$ cat config.mk
export PLATFORM = asap7
export DESIGN_NAME = change_dispenser
export DESIGN_NICKNAME = d
export VERILOG_FILES = /design/src/rtl/change_dispenser.sv
export SDC_FILE = /design/constraint.sdc
export NUM_CORES = 1
export LEC_CHECK = 0
export ABC_CLOCK_PERIOD_IN_PS = 1110
export BUFFER_PORTS_ARGS = -buffer_cell BUFx3_ASAP7_75t_R
export CAP_MARGIN = 20
export CELL_PAD_IN_SITES_DETAIL_PLACEMENT = 1
export CELL_PAD_IN_SITES_GLOBAL_PLACEMENT = 1
export CORE_ASPECT_RATIO = 1.75
export CORE_UTILIZATION = 48
export CORNER = TC
export CTS_BUF_LIST = BUFx2_ASAP7_75t_R BUFx4_ASAP7_75t_R BUFx8_ASAP7_75t_R
export CTS_CLUSTER_SIZE = 25
export DETAILED_ROUTE_END_ITERATION = 12
export PLACE_DENSITY = 0.9
export SLEW_MARGIN = 15
export SYNTH_ARGS = -nofsm -noshare
export SYNTH_HDL_FRONTEND = slang
export SYNTH_SLANG_ARGS = --single-unit
$ cat constraint.sdc
# times in ps, capacitances in fF
create_clock -name clk -period 1110 [get_ports clk]
set_clock_uncertainty 15 [all_clocks]
set_input_delay 111 -clock clk [delete_from_list [all_inputs] [get_ports clk]]
set_output_delay 111 -clock clk [all_outputs]
set_load 2 [all_outputs]
$ cat src/rtl/change_dispenser.sv
// Coin-return controller: latches credit/price on start, then pays the change
// out largest-coin-first over a 4-phase req/ack handshake with the ejector.
module change_dispenser #(
    parameter logic [7:0] COIN0       = 8'd50,
    parameter logic [7:0] COIN1       = 8'd25,
    parameter logic [7:0] COIN2       = 8'd10,
    parameter logic [7:0] COIN3       = 8'd5,
    parameter logic [7:0] COIN4       = 8'd1,
    parameter int         ACK_TIMEOUT = 16
) (
    input  logic       clk,
    input  logic       rst,
    input  logic       start,
    input  logic [7:0] credit,
    input  logic [7:0] price,
    input  logic       coin_ack,
    output logic       coin_req,
    output logic [2:0] coin_sel,
    output logic [7:0] remaining,
    output logic       busy,
    output logic       done,
    output logic       insufficient,
    output logic       fault
);
    localparam logic [2:0] S_IDLE     = 3'd0;
    localparam logic [2:0] S_CHECK    = 3'd1;
    localparam logic [2:0] S_SELECT   = 3'd2;
    localparam logic [2:0] S_REQ      = 3'd3;
    localparam logic [2:0] S_WAIT_REL = 3'd4;
    localparam logic [2:0] S_DONE     = 3'd5;
    localparam logic [2:0] S_ERR      = 3'd6;
    localparam logic [2:0] S_FAULT    = 3'd7;

    localparam int             CW       = $clog2(ACK_TIMEOUT + 1);
    localparam logic [CW-1:0]  TMO_LAST = CW'(ACK_TIMEOUT - 1);
    localparam logic [4:0][7:0] COIN_TAB = {COIN4, COIN3, COIN2, COIN1, COIN0};

    logic [2:0]    state;
    logic [7:0]    credit_q, price_q;
    logic [CW-1:0] tmo_cnt;
    logic [4:0]    fits;
    logic [2:0]    pick;

    for (genvar i = 0; i < 5; i++) begin : g_fit
        assign fits[i] = (COIN_TAB[i] <= remaining);
    end

    // Lowest index wins; COIN4 == 1 guarantees a hit whenever remaining != 0.
    always_comb begin
        pick = 3'd4;
        for (int i = 4; i >= 0; i--)
            if (fits[i]) pick = 3'(i);
    end

    always_ff @(posedge clk or negedge rst) begin
        if (!rst) begin
            state        <= S_IDLE;
            credit_q     <= '0;
            price_q      <= '0;
            tmo_cnt      <= '0;
            coin_req     <= 1'b0;
            coin_sel     <= '0;
            remaining    <= '0;
            busy         <= 1'b0;
            done         <= 1'b0;
            insufficient <= 1'b0;
            fault        <= 1'b0;
        end else begin
            done         <= 1'b0;
            insufficient <= 1'b0;
            case (state)
                S_IDLE: if (start) begin
                    credit_q <= credit;
                    price_q  <= price;
                    fault    <= 1'b0;
                    busy     <= 1'b1;
                    state    <= S_CHECK;
                end
                S_CHECK: if (credit_q < price_q) begin
                    remaining    <= '0;
                    insufficient <= 1'b1;
                    state        <= S_ERR;
                end else begin
                    remaining <= credit_q - price_q;
                    state     <= S_SELECT;
                end
                S_SELECT: if (remaining == '0) begin
                    done  <= 1'b1;
                    state <= S_DONE;
                end else begin
                    coin_sel <= pick;
                    coin_req <= 1'b1;
                    tmo_cnt  <= '0;
                    state    <= S_REQ;
                end
                S_REQ: if (coin_ack) begin
                    remaining <= remaining - COIN_TAB[coin_sel];
                    coin_req  <= 1'b0;
                    state     <= S_WAIT_REL;
                end else if (tmo_cnt == TMO_LAST) begin
                    coin_req <= 1'b0;
                    fault    <= 1'b1;
                    state    <= S_FAULT;
                end else begin
                    tmo_cnt <= tmo_cnt + 1'b1;
                end
                // Holding here until ack drops keeps the handshake 4-phase.
                S_WAIT_REL: if (!coin_ack) state <= S_SELECT;
                S_DONE: begin
                    remaining <= '0;
                    busy      <= 1'b0;
                    state     <= S_IDLE;
                end
                S_ERR, S_FAULT: begin
                    busy  <= 1'b0;
                    state <= S_IDLE;
                end
                default: begin
                    coin_req <= 1'b0;
                    busy     <= 1'b0;
                    state    <= S_IDLE;
                end
            endcase
        end
    end
endmodule

==> results by group, run 1 <==
Outcome
  – Status: finished clean

Worst hold path
  – Hold/Removal Path Class: reg2reg

Placed design
  – Total placed cells including tap cells: 449
  – Placer congestion estimate: 0.553
  – Port-buffer cells: 35
  – DPL Wire Length: 628 um

GRT
  – M4 track utilization from global routing: 0.0245
  – Global-route total usage across every layer: 0.0818
  – Routing usage on M3: 0.190
  – Vias in the first global route: 2,856
  – Pin count of the biggest net entering global routing: 41
  – Routing layer with the top usage in global route: M3
  – Global-route wire length before repair: 1320 um
  – GRT overflow: 0
  – GRT M2 Usage: 0.150

Worst setup path
  – Arrival @ worst endpoint: 441 ps
  – Cell family contributing the most delay on the critical path: compound AO/OA/AOI/OAI gates
  – Endpoint class of the critical path: flop
  – Critical path's largest stage delay: 104 ps
  – Total buffers and inverters traversed by the critical path: 0
  – Setup crit start kind: flop
  – Highest-delay cell along the critical path: DFFASRHQNx1_ASAP7_75t_R
  – Cell-by-cell trace of the critical path: AO21x2 > NAND2x1 > FAx1 > OR2x2 > AO22x1 > AO32x1 > XNOR2x2 > AO221x1 > OA21x2
  – Worst setup path class: reg2reg
  – Worst Path Max Fanout: 14
  – Data required time at the worst endpoint: 1137 ps

Final layout
  – Count of antenna diodes in the layout: 0
  – Area grow syn2layout: 16.2%
  – Post-route insts no fill: 457
  – Layout net count: 391
  – Ratio of cells with drive above 1 in the final layout: 0.312

Power and ir drop
  – Leakage: 30.1 nW
  – Total internal power: 0.207 mW
  – Power per cell area: 7450 mW/mm^2
  – Relative contribution of combinational cells to total power: 0.635
  – Part of the total power dissipated in sequential elements: 0.284
  – Net Switching: 0.148 mW
  – Share of total power consumed by net switching: 0.417
  – Power share of the clock group: 0.081
  – Max IR drop VDD: 1440 uV

Routing
  – Iter 0 DRT Violations: 63
  – DR WL/cell: 1.74 um
  – Post-route DRC violation count: 0
  – Via Count: 2,898
  – Routed wire length: 794 um
  – Post-detailed-route via-to-cell ratio: 6.34
  – Number of search-and-repair iterations in the first detailed-routing pass: 3
  – Routed Antenna Nets: 0

Synthesis
  – Top cell types by occurrence after synthesis: DFFASRHQNx1_ASAP7_75t_R (40), INVx1_ASAP7_75t_R (35), AO21x1_ASAP7_75t_R (30)
  – Fraction of synthesized cell area taken by the top area cell type: 0.370
  – Seq cells post-synth: 40
  – FFs w/ async S/R, synth: 1.00
  – Cell with the most instances after synthesis: DFFASRHQNx1_ASAP7_75t_R
  – Number of distinct library cells after synthesis: 38
  – Post-synthesis cell area: 41.0 um^2
  – Post-Synthesis Mean Instance Area: 0.135 um^2
  – Warnings, synthesis: 1
  – Synthesized netlist cell count: 305
  – Largest cells by area after synthesis: DFFASRHQNx1_ASAP7_75t_R (37%), AO21x1_ASAP7_75t_R (6.4%), NOR2x1_ASAP7_75t_R (5.3%)
  – Register area share after synthesis: 0.370
  – Main synth FF type: DFFASRHQNx1_ASAP7_75t_R
  – Largest area contributor in the synthesized netlist: DFFASRHQNx1_ASAP7_75t_R

Clock network
  – Number of buffers added by the clock tree synthesis step: 5
  – TritonCTS clock tree: built
  – Setup fix buffers added after clock tree synthesis: 0
  – Clock Path Buffers: 2
  – Sinks on Clock Net: 40
  – Clock Latency Late Sink: 57 ps
  – Number of levels the H-tree was split into: 2
  – Hold buffer count at cts: 0
  – Root buffer cell: BUFx4_ASAP7_75t_R
  – Clock slew at the register clock pins of the worst setup and hold paths: 24 ps
  – Post-cts sizing count: 0

STA
  – Number of max-slew violations in the final report: 0
  – Setup-failing EPs final: 0
  – Final Hold Fails: 0
  – Period utilization: 0.373
  – Maximum frequency from static timing analysis: 2420 MHz
  – Sum of negative setup slack: 0 ps
  – Min Clock Period, post-route: 414 ps
  – Setup repair after global routing missed its margin: false
  – Rel. slew slack: 0.598
  – Worst Tran Pin Value: 129 ps

Floorplanning
  – Die Wd: 8.99 um
  – Core region area: 82.1 um^2
  – Number of rows in the core area: 44
  – Initial core utilization: 0.500
  – Area of the die: 128 um^2
  – Top-Level Pins: 36
  – Die height: 14.2 um

Run
  – Number of maximum-capacitance violations: 0
state kept, by name (all words and copies together), names as in the netlist:
| register | count |
|---|---|
| credit_q | 8 |
| price_q | 8 |
| remaining | 8 |
| tmo_cnt | 5 |
| coin_sel | 3 |
| state | 3 |
| busy | 1 |
| coin_req | 1 |
| done | 1 |
| fault | 1 |
| insufficient | 1 |
power by group through the flow:
stage | Sequential (mW) | Combinational (mW) | Clock (mW)
final | 0.101 | 0.226 | 0.0288
after global routing | 0.103 | 0.237 | 0.0304
after CTS | 0.101 | 0.226 | 0.0293
after detailed placement | 0.102 | 0.225 | 0
after global placement | 0.101 | 0.223 | 0
after floorplan | 0.0844 | 0.219 | 0
layer usage:
metal  up-vias  wire (um)
M1        1114          -
M2        1650        250
M3         111        457
M4          23         58
M5           0         27
M6           0          0
M7           -          0
final cells by class:
| cell class | instances | area, um^2 |
|---|---|---|
| clock buffers | 7 | 0.860 |
| clock inverters | 1 | 0.0729 |
| fillers | 648 | 34.4 |
| inverters | 39 | 1.76 |
| multi-input cells | 206 | 22.4 |
| flip-flops and latches | 40 | 15.2 |
| well taps | 88 | 2.57 |
| tie cells | 40 | 1.75 |
| repair buffers | 36 | 3.15 |
worst paths after layout:
| path | start | end | slack [ps] | cells past startpoint |
|---|---|---|---|---|
| setup / recovery | coin_sel[2]$_DFFE_PN0P_ | remaining[5]$_DFFE_PN0P_ | 696 | 9 |
| hold / removal | fault$_DFFE_PN0P_ | fault$_DFFE_PN0P_ | 43 | 1 |
| setup reg to reg | coin_sel[2]$_DFFE_PN0P_ | remaining[5]$_DFFE_PN0P_ | 696 | 9 |
| hold reg to reg | fault$_DFFE_PN0P_ | fault$_DFFE_PN0P_ | 43 | 1 |
| max in group asynchronous | rst | price_q[0]$_DFFE_PN0P_ | 994 | 1 |
| min in group asynchronous | rst | credit_q[5]$_DFFE_PN0P_ | 51 | 1 |
logic make-up after synthesis:
kind of cell    after synthesis  share of synthesized area
simple gates                 91                      0.201
compound gates               86                      0.233
buf+inv                      58                     0.0842
flops                        40                      0.370
xor+xnor                     18                     0.0704
fa+ha+maj                    11                     0.0405
other cells                   1                    0.00107
placed cells by master, fill, tap and decap left out, drive strengths merged:
cell type and count:
OR3 10, AO32 5, INV 40, AND5 2, AO222 1, AND4 6
OA211 5, XOR2 6, AOI211 1, AND2 12, BUF 43, XNOR2 12
AO22 6, AOI22 2, OA31 1, AO21 32, FA 3, NOR2 25
DFFASRHQN 40, TIEHI 40, AND3 9, OAI21 4, AOI21 8, OAI22 1
OR2 3, NAND2 21, MAJ 8, OA21 13, OA22 1, OR4 3
AO221 6
per-stage QoR:
stage	utilization	power [mW]	worst slack (ps)	hold slack (ps)	cell area, um^2
detailed placement	0.569	0.327	697	43.8	46.8
CTS	0.581	0.357	697	43.2	47.7
global route	0.581	0.370	684	45.3	47.7
global placement	0.569	0.324	705	43.2	46.8
finish	0.581	0.355	696	43.2	47.7
floorplan	-	0.303	747	41.4	42.7
No activity file was read; power rests on OpenSTA's default activity.
==> run 2, diff against run 1 <==
- ABC_CLOCK_PERIOD_IN_PS: 1110 -> 405
- clock period: 1110 -> 405 ps (I/O delays scaled with it)
==> results by group, run 2 (same netlist as run 1, synthesis figures left out) <==
GRT
  – Pin count of the biggest net entering global routing: 34
  – GRT overflow: 0
  – Global-route total usage across every layer: 0.0939
  – Global-route wire length before repair: 1490 um
  – Vias in the first global route: 3,157

Routing
  – DR WL/cell: 1.88 um
  – M4 wire length: 58 um
  – Number of search-and-repair iterations in the first detailed-routing pass: 4
  – M2 wire length: 268 um
  – Iter 0 DRT Violations: 69
  – M3 routed wirelength: 572 um
  – Routed wire length: 921 um
  – Post-route DRC violation count: 0
  – Post-detailed-route via-to-cell ratio: 6.38
  – Routed Antenna Nets: 0
  – Via Count: 3,135

Clock network
  – Number of levels the H-tree was split into: 2
  – Sinks on Clock Net: 40
  – TritonCTS clock tree: built
  – Clock Path Buffers: 2
  – Post-cts sizing count: 0
  – Number of buffers added by the clock tree synthesis step: 5
  – Hold buffer count at cts: 23
  – Setup fix buffers added after clock tree synthesis: 0
  – Root buffer cell: BUFx4_ASAP7_75t_R
  – Clock slew at the register clock pins of the worst setup and hold paths: 25 ps
  – Clock Latency Late Sink: 58 ps

Power and ir drop
  – Leakage: 32.7 nW
  – Max IR drop VDD: 3790 uV
  – Power per cell area: 19,800 mW/mm^2

Final layout
  – Area grow syn2layout: 22.4%
  – Layout net count: 425
  – Final design instance area without fill: 50.2 um^2
  – Most used cells in the layout excluding fill and tap cells: BUFx3_ASAP7_75t_R (44), DFFASRHQNx1_ASAP7_75t_R (40), TIEHIx1_ASAP7_75t_R (40), INVx1_ASAP7_75t_R (35), AO21x1_ASAP7_75t_R (30)
  – Utilization of the core after routing: 0.612
  – Post-route insts no fill: 491
  – Ratio of cells with drive above 1 in the final layout: 0.370
  – Largest registers in the final layout: credit_q x8, price_q x8, remaining x8
  – Count of antenna diodes in the layout: 0
  – Most common library cell in the layout ignoring fill and taps: BUFx3_ASAP7_75t_R

Worst setup path
  – Worst Path Max Fanout: 7
  – FF-to-FF setup slack: 21 ps
  – Capture instance of the worst register-to-register path: remaining[5]$_DFFE_PN0P_
  – Reg-to-reg critical path startpoint: price_q[0]$_DFFE_PN0P_
  – Arrival @ worst endpoint: 410 ps
  – Endpoint class of the critical path: flop
  – Worst setup path class: reg2reg
  – Data required time at the worst endpoint: 431 ps
  – Cell count of the worst reg-to-reg path: 10
  – Setup crit start kind: flop

STA
  – Rel. slew slack: 0.637
  – Sum of negative setup slack: 0 ps
  – Min Clock Period, post-route: 384 ps
  – Number of max-slew violations in the final report: 0
  – Maximum frequency from static timing analysis: 2600 MHz
  – Period utilization: 0.949
  – Setup repair after global routing missed its margin: false
  – Final Hold Fails: 0
  – Worst Tran Pin Value: 116 ps
  – Setup-failing EPs final: 0

Placed design
  – Total placed cells including tap cells: 457
  – Placer congestion estimate: 0.545
  – DPL Wire Length: 648 um
  – Placed Area: 47.5 um^2
  – Port-buffer cells: 35

Run
  – Number of maximum-capacitance violations: 0

Floorplanning
  – Core region area: 82.1 um^2
  – Die Wd: 8.99 um
  – Top-Level Pins: 36
  – Initial core utilization: 0.500
  – Die height: 14.2 um
  – Area of the die: 128 um^2
  – Number of rows in the core area: 44

Worst hold path
  – Hold/Removal Path Class: in2reg
  – Start point of the worst hold path: credit[5]
  – Worst hold path depth: 3
  – Endpoint of the worst hold path: credit_q[5]$_DFFE_PN0P_

Outcome
  – Status: finished clean
-- run 2: layer usage --
layer / vias up / global-route usage / part of all wire
M1: 1182 / - / -
M2: 1788 / 0.155 / 0.29
M3: 141 / 0.238 / 0.62
M4: 24 / 0.0255 / 0.063
M5: 0 / 0.0268 / 0.024
M6: 0 / 0 / 0
M7: - / 0 / 0
-- run 2: through the flow --
step,worst slack [ps],total power [mW],hold slack [ps]
after global routing,8.40,1.03,0.197
after CTS,23.0,0.990,0.191
after floorplan,42.0,0.830,4.34
final,20.8,0.993,2.43
after detailed placement,27.2,0.910,44.7
after global placement,35.3,0.900,43.1
-- run 2: cell type report --
| class | instances | area, um^2 |
|---|---|---|
| Fill cell | 639 | 31.9 |
| Timing Repair Buffer | 70 | 5.74 |
| Clock inverter | 2 | 0.175 |
| Inverter | 39 | 1.76 |
| Sequential cell | 40 | 15.2 |
| Tap cell | 88 | 2.57 |
| Multi-Input combinational cell | 206 | 22.4 |
| Tie cell | 40 | 1.75 |
| Clock buffer | 6 | 0.685 |
-- run 2: power breakdown --
part	internal, mW	switching, mW	total [mW]
sequential	0.183	0.0708	0.254
clock	0.0332	0.0417	0.0749
combinational	0.359	0.306	0.664
total	0.575	0.418	0.993
-- run 2: worst max-delay path by stage --
stage / startpoint / endpoint / slack (ps)
after floorplan: coin_sel[0]$_DFFE_PN0P_ / remaining[5]$_DFFE_PN0P_ / 42
after global placement: price_q[0]$_DFFE_PN0P_ / remaining[5]$_DFFE_PN0P_ / 35
after detailed placement: price_q[0]$_DFFE_PN0P_ / remaining[5]$_DFFE_PN0P_ / 27
after CTS: price_q[0]$_DFFE_PN0P_ / remaining[5]$_DFFE_PN0P_ / 23
after global routing: price_q[0]$_DFFE_PN0P_ / remaining[5]$_DFFE_PN0P_ / 8
final: price_q[0]$_DFFE_PN0P_ / remaining[5]$_DFFE_PN0P_ / 21
-- run 2: critical path: stages, from the launching register on --
cell and delay [ps]:
DFFASRHQNx1_ASAP7_75t_R 71, INVx1_ASAP7_75t_R 13, AND2x2_ASAP7_75t_R 23, FAx1_ASAP7_75t_R 25, INVx2_ASAP7_75t_R 17, MAJx2_ASAP7_75t_R 32
AO221x1_ASAP7_75t_R 35, AO222x2_ASAP7_75t_R 47, AOI21x1_ASAP7_75t_R 27, AO221x1_ASAP7_75t_R 38, OA21x2_ASAP7_75t_R 22
==> run 3, diff against run 2 <==
- MAX_ROUTING_LAYER: default -> M5
==> results by group, run 3 (same netlist as run 1, synthesis figures left out) <==
Clock network
  – Number of buffers added by the clock tree synthesis step: 5
  – Clock Path Buffers: 2
  – Root buffer cell: BUFx4_ASAP7_75t_R
  – Sinks on Clock Net: 40
  – Clock slew at the register clock pins of the worst setup and hold paths: 25 ps
  – TritonCTS clock tree: built
  – Post-cts sizing count: 0
  – Clock Latency Late Sink: 58 ps
  – Number of levels the H-tree was split into: 2

Floorplanning
  – Initial core utilization: 0.500
  – Top-Level Pins: 36
  – Core region area: 82.1 um^2
  – Die Wd: 8.99 um
  – Die height: 14.2 um
  – Number of rows in the core area: 44
  – Area of the die: 128 um^2

STA
  – Final Hold Fails: 0
  – Rel. slew slack: 0.658
  – Period utilization: 0.944
  – Maximum frequency from static timing analysis: 2620 MHz
  – Setup repair after global routing missed its margin: false
  – Min Clock Period, post-route: 382 ps
  – Number of max-slew violations in the final report: 0
  – Setup-failing EPs final: 0
  – Sum of negative setup slack: 0 ps
  – Worst Tran Pin Value: 110 ps
  – Worst Hold Slack: 0.951 ps

Final layout
  – Post-route insts no fill: 490
  – Largest registers in the final layout: credit_q x8, price_q x8, remaining x8
  – Most used cells in the layout excluding fill and tap cells: BUFx3_ASAP7_75t_R (44), DFFASRHQNx1_ASAP7_75t_R (40), TIEHIx1_ASAP7_75t_R (40), INVx1_ASAP7_75t_R (35), AO21x1_ASAP7_75t_R (30)
  – Layout net count: 424
  – Ratio of cells with drive above 1 in the final layout: 0.368
  – Area grow syn2layout: 22.2%
  – Count of antenna diodes in the layout: 0
  – Most common library cell in the layout ignoring fill and taps: BUFx3_ASAP7_75t_R

Worst setup path
  – Arrival @ worst endpoint: 408 ps
  – Cell family contributing the most delay on the critical path: compound AO/OA/AOI/OAI gates
  – Worst path most repeated cell: AO221x1_ASAP7_75t_R
  – Endpoint class of the critical path: flop
  – Total buffers and inverters traversed by the critical path: 2
  – Worst Path Max Fanout: 7
  – Worst setup path class: reg2reg
  – Cell-by-cell trace of the critical path: INVx1 > AND2x2 > FAx1 > INVx2 > MAJx2 > AO221x1 > AO222x2 > AOI21x1 > AO221x1 > OA21x2
  – Highest-delay cell along the critical path: DFFASRHQNx1_ASAP7_75t_R
  – Setup crit start kind: flop
  – Critical path's largest stage delay: 71 ps
  – Data required time at the worst endpoint: 431 ps

Power and ir drop
  – Power share of the clock group: 0.075
  – Share of total power consumed by net switching: 0.421
  – Part of the total power dissipated in sequential elements: 0.256
  – Max IR drop VDD: 3540 uV
  – Total chip power: 0.993 mW
  – Leakage: 32.7 nW
  – Net Switching: 0.418 mW
  – Relative contribution of combinational cells to total power: 0.669
  – Power per cell area: 19,800 mW/mm^2
  – Total internal power: 0.575 mW

Run
  – Number of maximum-capacitance violations: 0

Placed design
  – DPL Wire Length: 668 um
  – Placer congestion estimate: 0.581
  – Total placed cells including tap cells: 457
  – Port-buffer cells: 35

Outcome
  – Status: finished clean

Routing
  – Iter 0 DRT Violations: 60
  – Number of search-and-repair iterations in the first detailed-routing pass: 3
  – Post-route DRC violation count: 0
  – Post-detailed-route via-to-cell ratio: 6.34
  – Routed Antenna Nets: 0
  – Routed wire length: 895 um
  – DR WL/cell: 1.83 um
  – Via Count: 3,108

GRT
  – Vias in the first global route: 3,128
  – Pin count of the biggest net entering global routing: 34
  – Global-route wire length before repair: 1480 um
  – GRT overflow: 0
  – Global-route total usage across every layer: 0.123

Worst hold path
  – Hold/Removal Path Class: in2reg
run 3: cell count changes in the layout (fill, tap and decap cells not counted), sizes merged:
cell	before	now
BUF	76	75
run 3: layer usage:
layer	up-vias	track usage	wire length, um
M1	1180	-	-
M7	-	-	0
M3	118	0.232	546
M6	0	-	0
M2	1788	0.163	267
M5	0	0.0285	24
M4	22	0.0245	57
run 3: cell type report:
type / count / area [um^2]
Clock buffer: 6 / 0.685
Clock inverter: 2 / 0.175
Fill cell: 647 / 32.0
Inverter: 39 / 1.76
Multi-Input combinational cell: 206 / 22.4
Sequential cell: 40 / 15.2
Tap cell: 88 / 2.57
Tie cell: 40 / 1.75
Timing Repair Buffer: 69 / 5.67
run 3: tightest hold or removal path, stage by stage:
cell                delay, ps
BUFx2_ASAP7_75t_R          15
BUFx3_ASAP7_75t_R          16
AO21x1_ASAP7_75t_R         20
run 3: worst paths after layout:
kind	start	to	depth (start not counted)	slack, ps
setup / recovery	price_q[0]$_DFFE_PN0P_	remaining[5]$_DFFE_PN0P_	10	23
hold / removal	price[0]	price_q[0]$_DFFE_PN0P_	3	1
setup reg to reg	price_q[0]$_DFFE_PN0P_	remaining[5]$_DFFE_PN0P_	10	23
hold reg to reg	fault$_DFFE_PN0P_	fault$_DFFE_PN0P_	1	43
max in group asynchronous	rst	price_q[7]$_DFFE_PN0P_	5	275
min in group asynchronous	rst	remaining[7]$_DFFE_PN0P_	4	12
run 3: per-stage QoR:
stage | worst slack [ps] | utilization | cell area, um^2
CTS | 25.5 | 0.608 | 49.9
finish | 22.8 | 0.611 | 50.1
floorplan | 42.0 | - | 42.7
detailed placement | 29.5 | 0.578 | 47.5
global placement | 35.3 | 0.578 | 47.5
global route | 10.6 | 0.611 | 50.1
run 3: power by group through the flow:
stage	Combinational, mW	Sequential [mW]	Clock (mW)
after floorplan	0.599	0.231	0
after global placement	0.645	0.255	0
after detailed placement	0.655	0.257	0
after CTS	0.662	0.254	0.0751
after global routing	0.694	0.260	0.0781
final	0.664	0.254	0.0743
run 3: repair_timing:
| action | in CTS | in global routing |
|---|---|---|
| setup buffers | 0 | 0 |
| hold endpoints to repair | 57 | 3 |
| hold buffers | 22 | 3 |
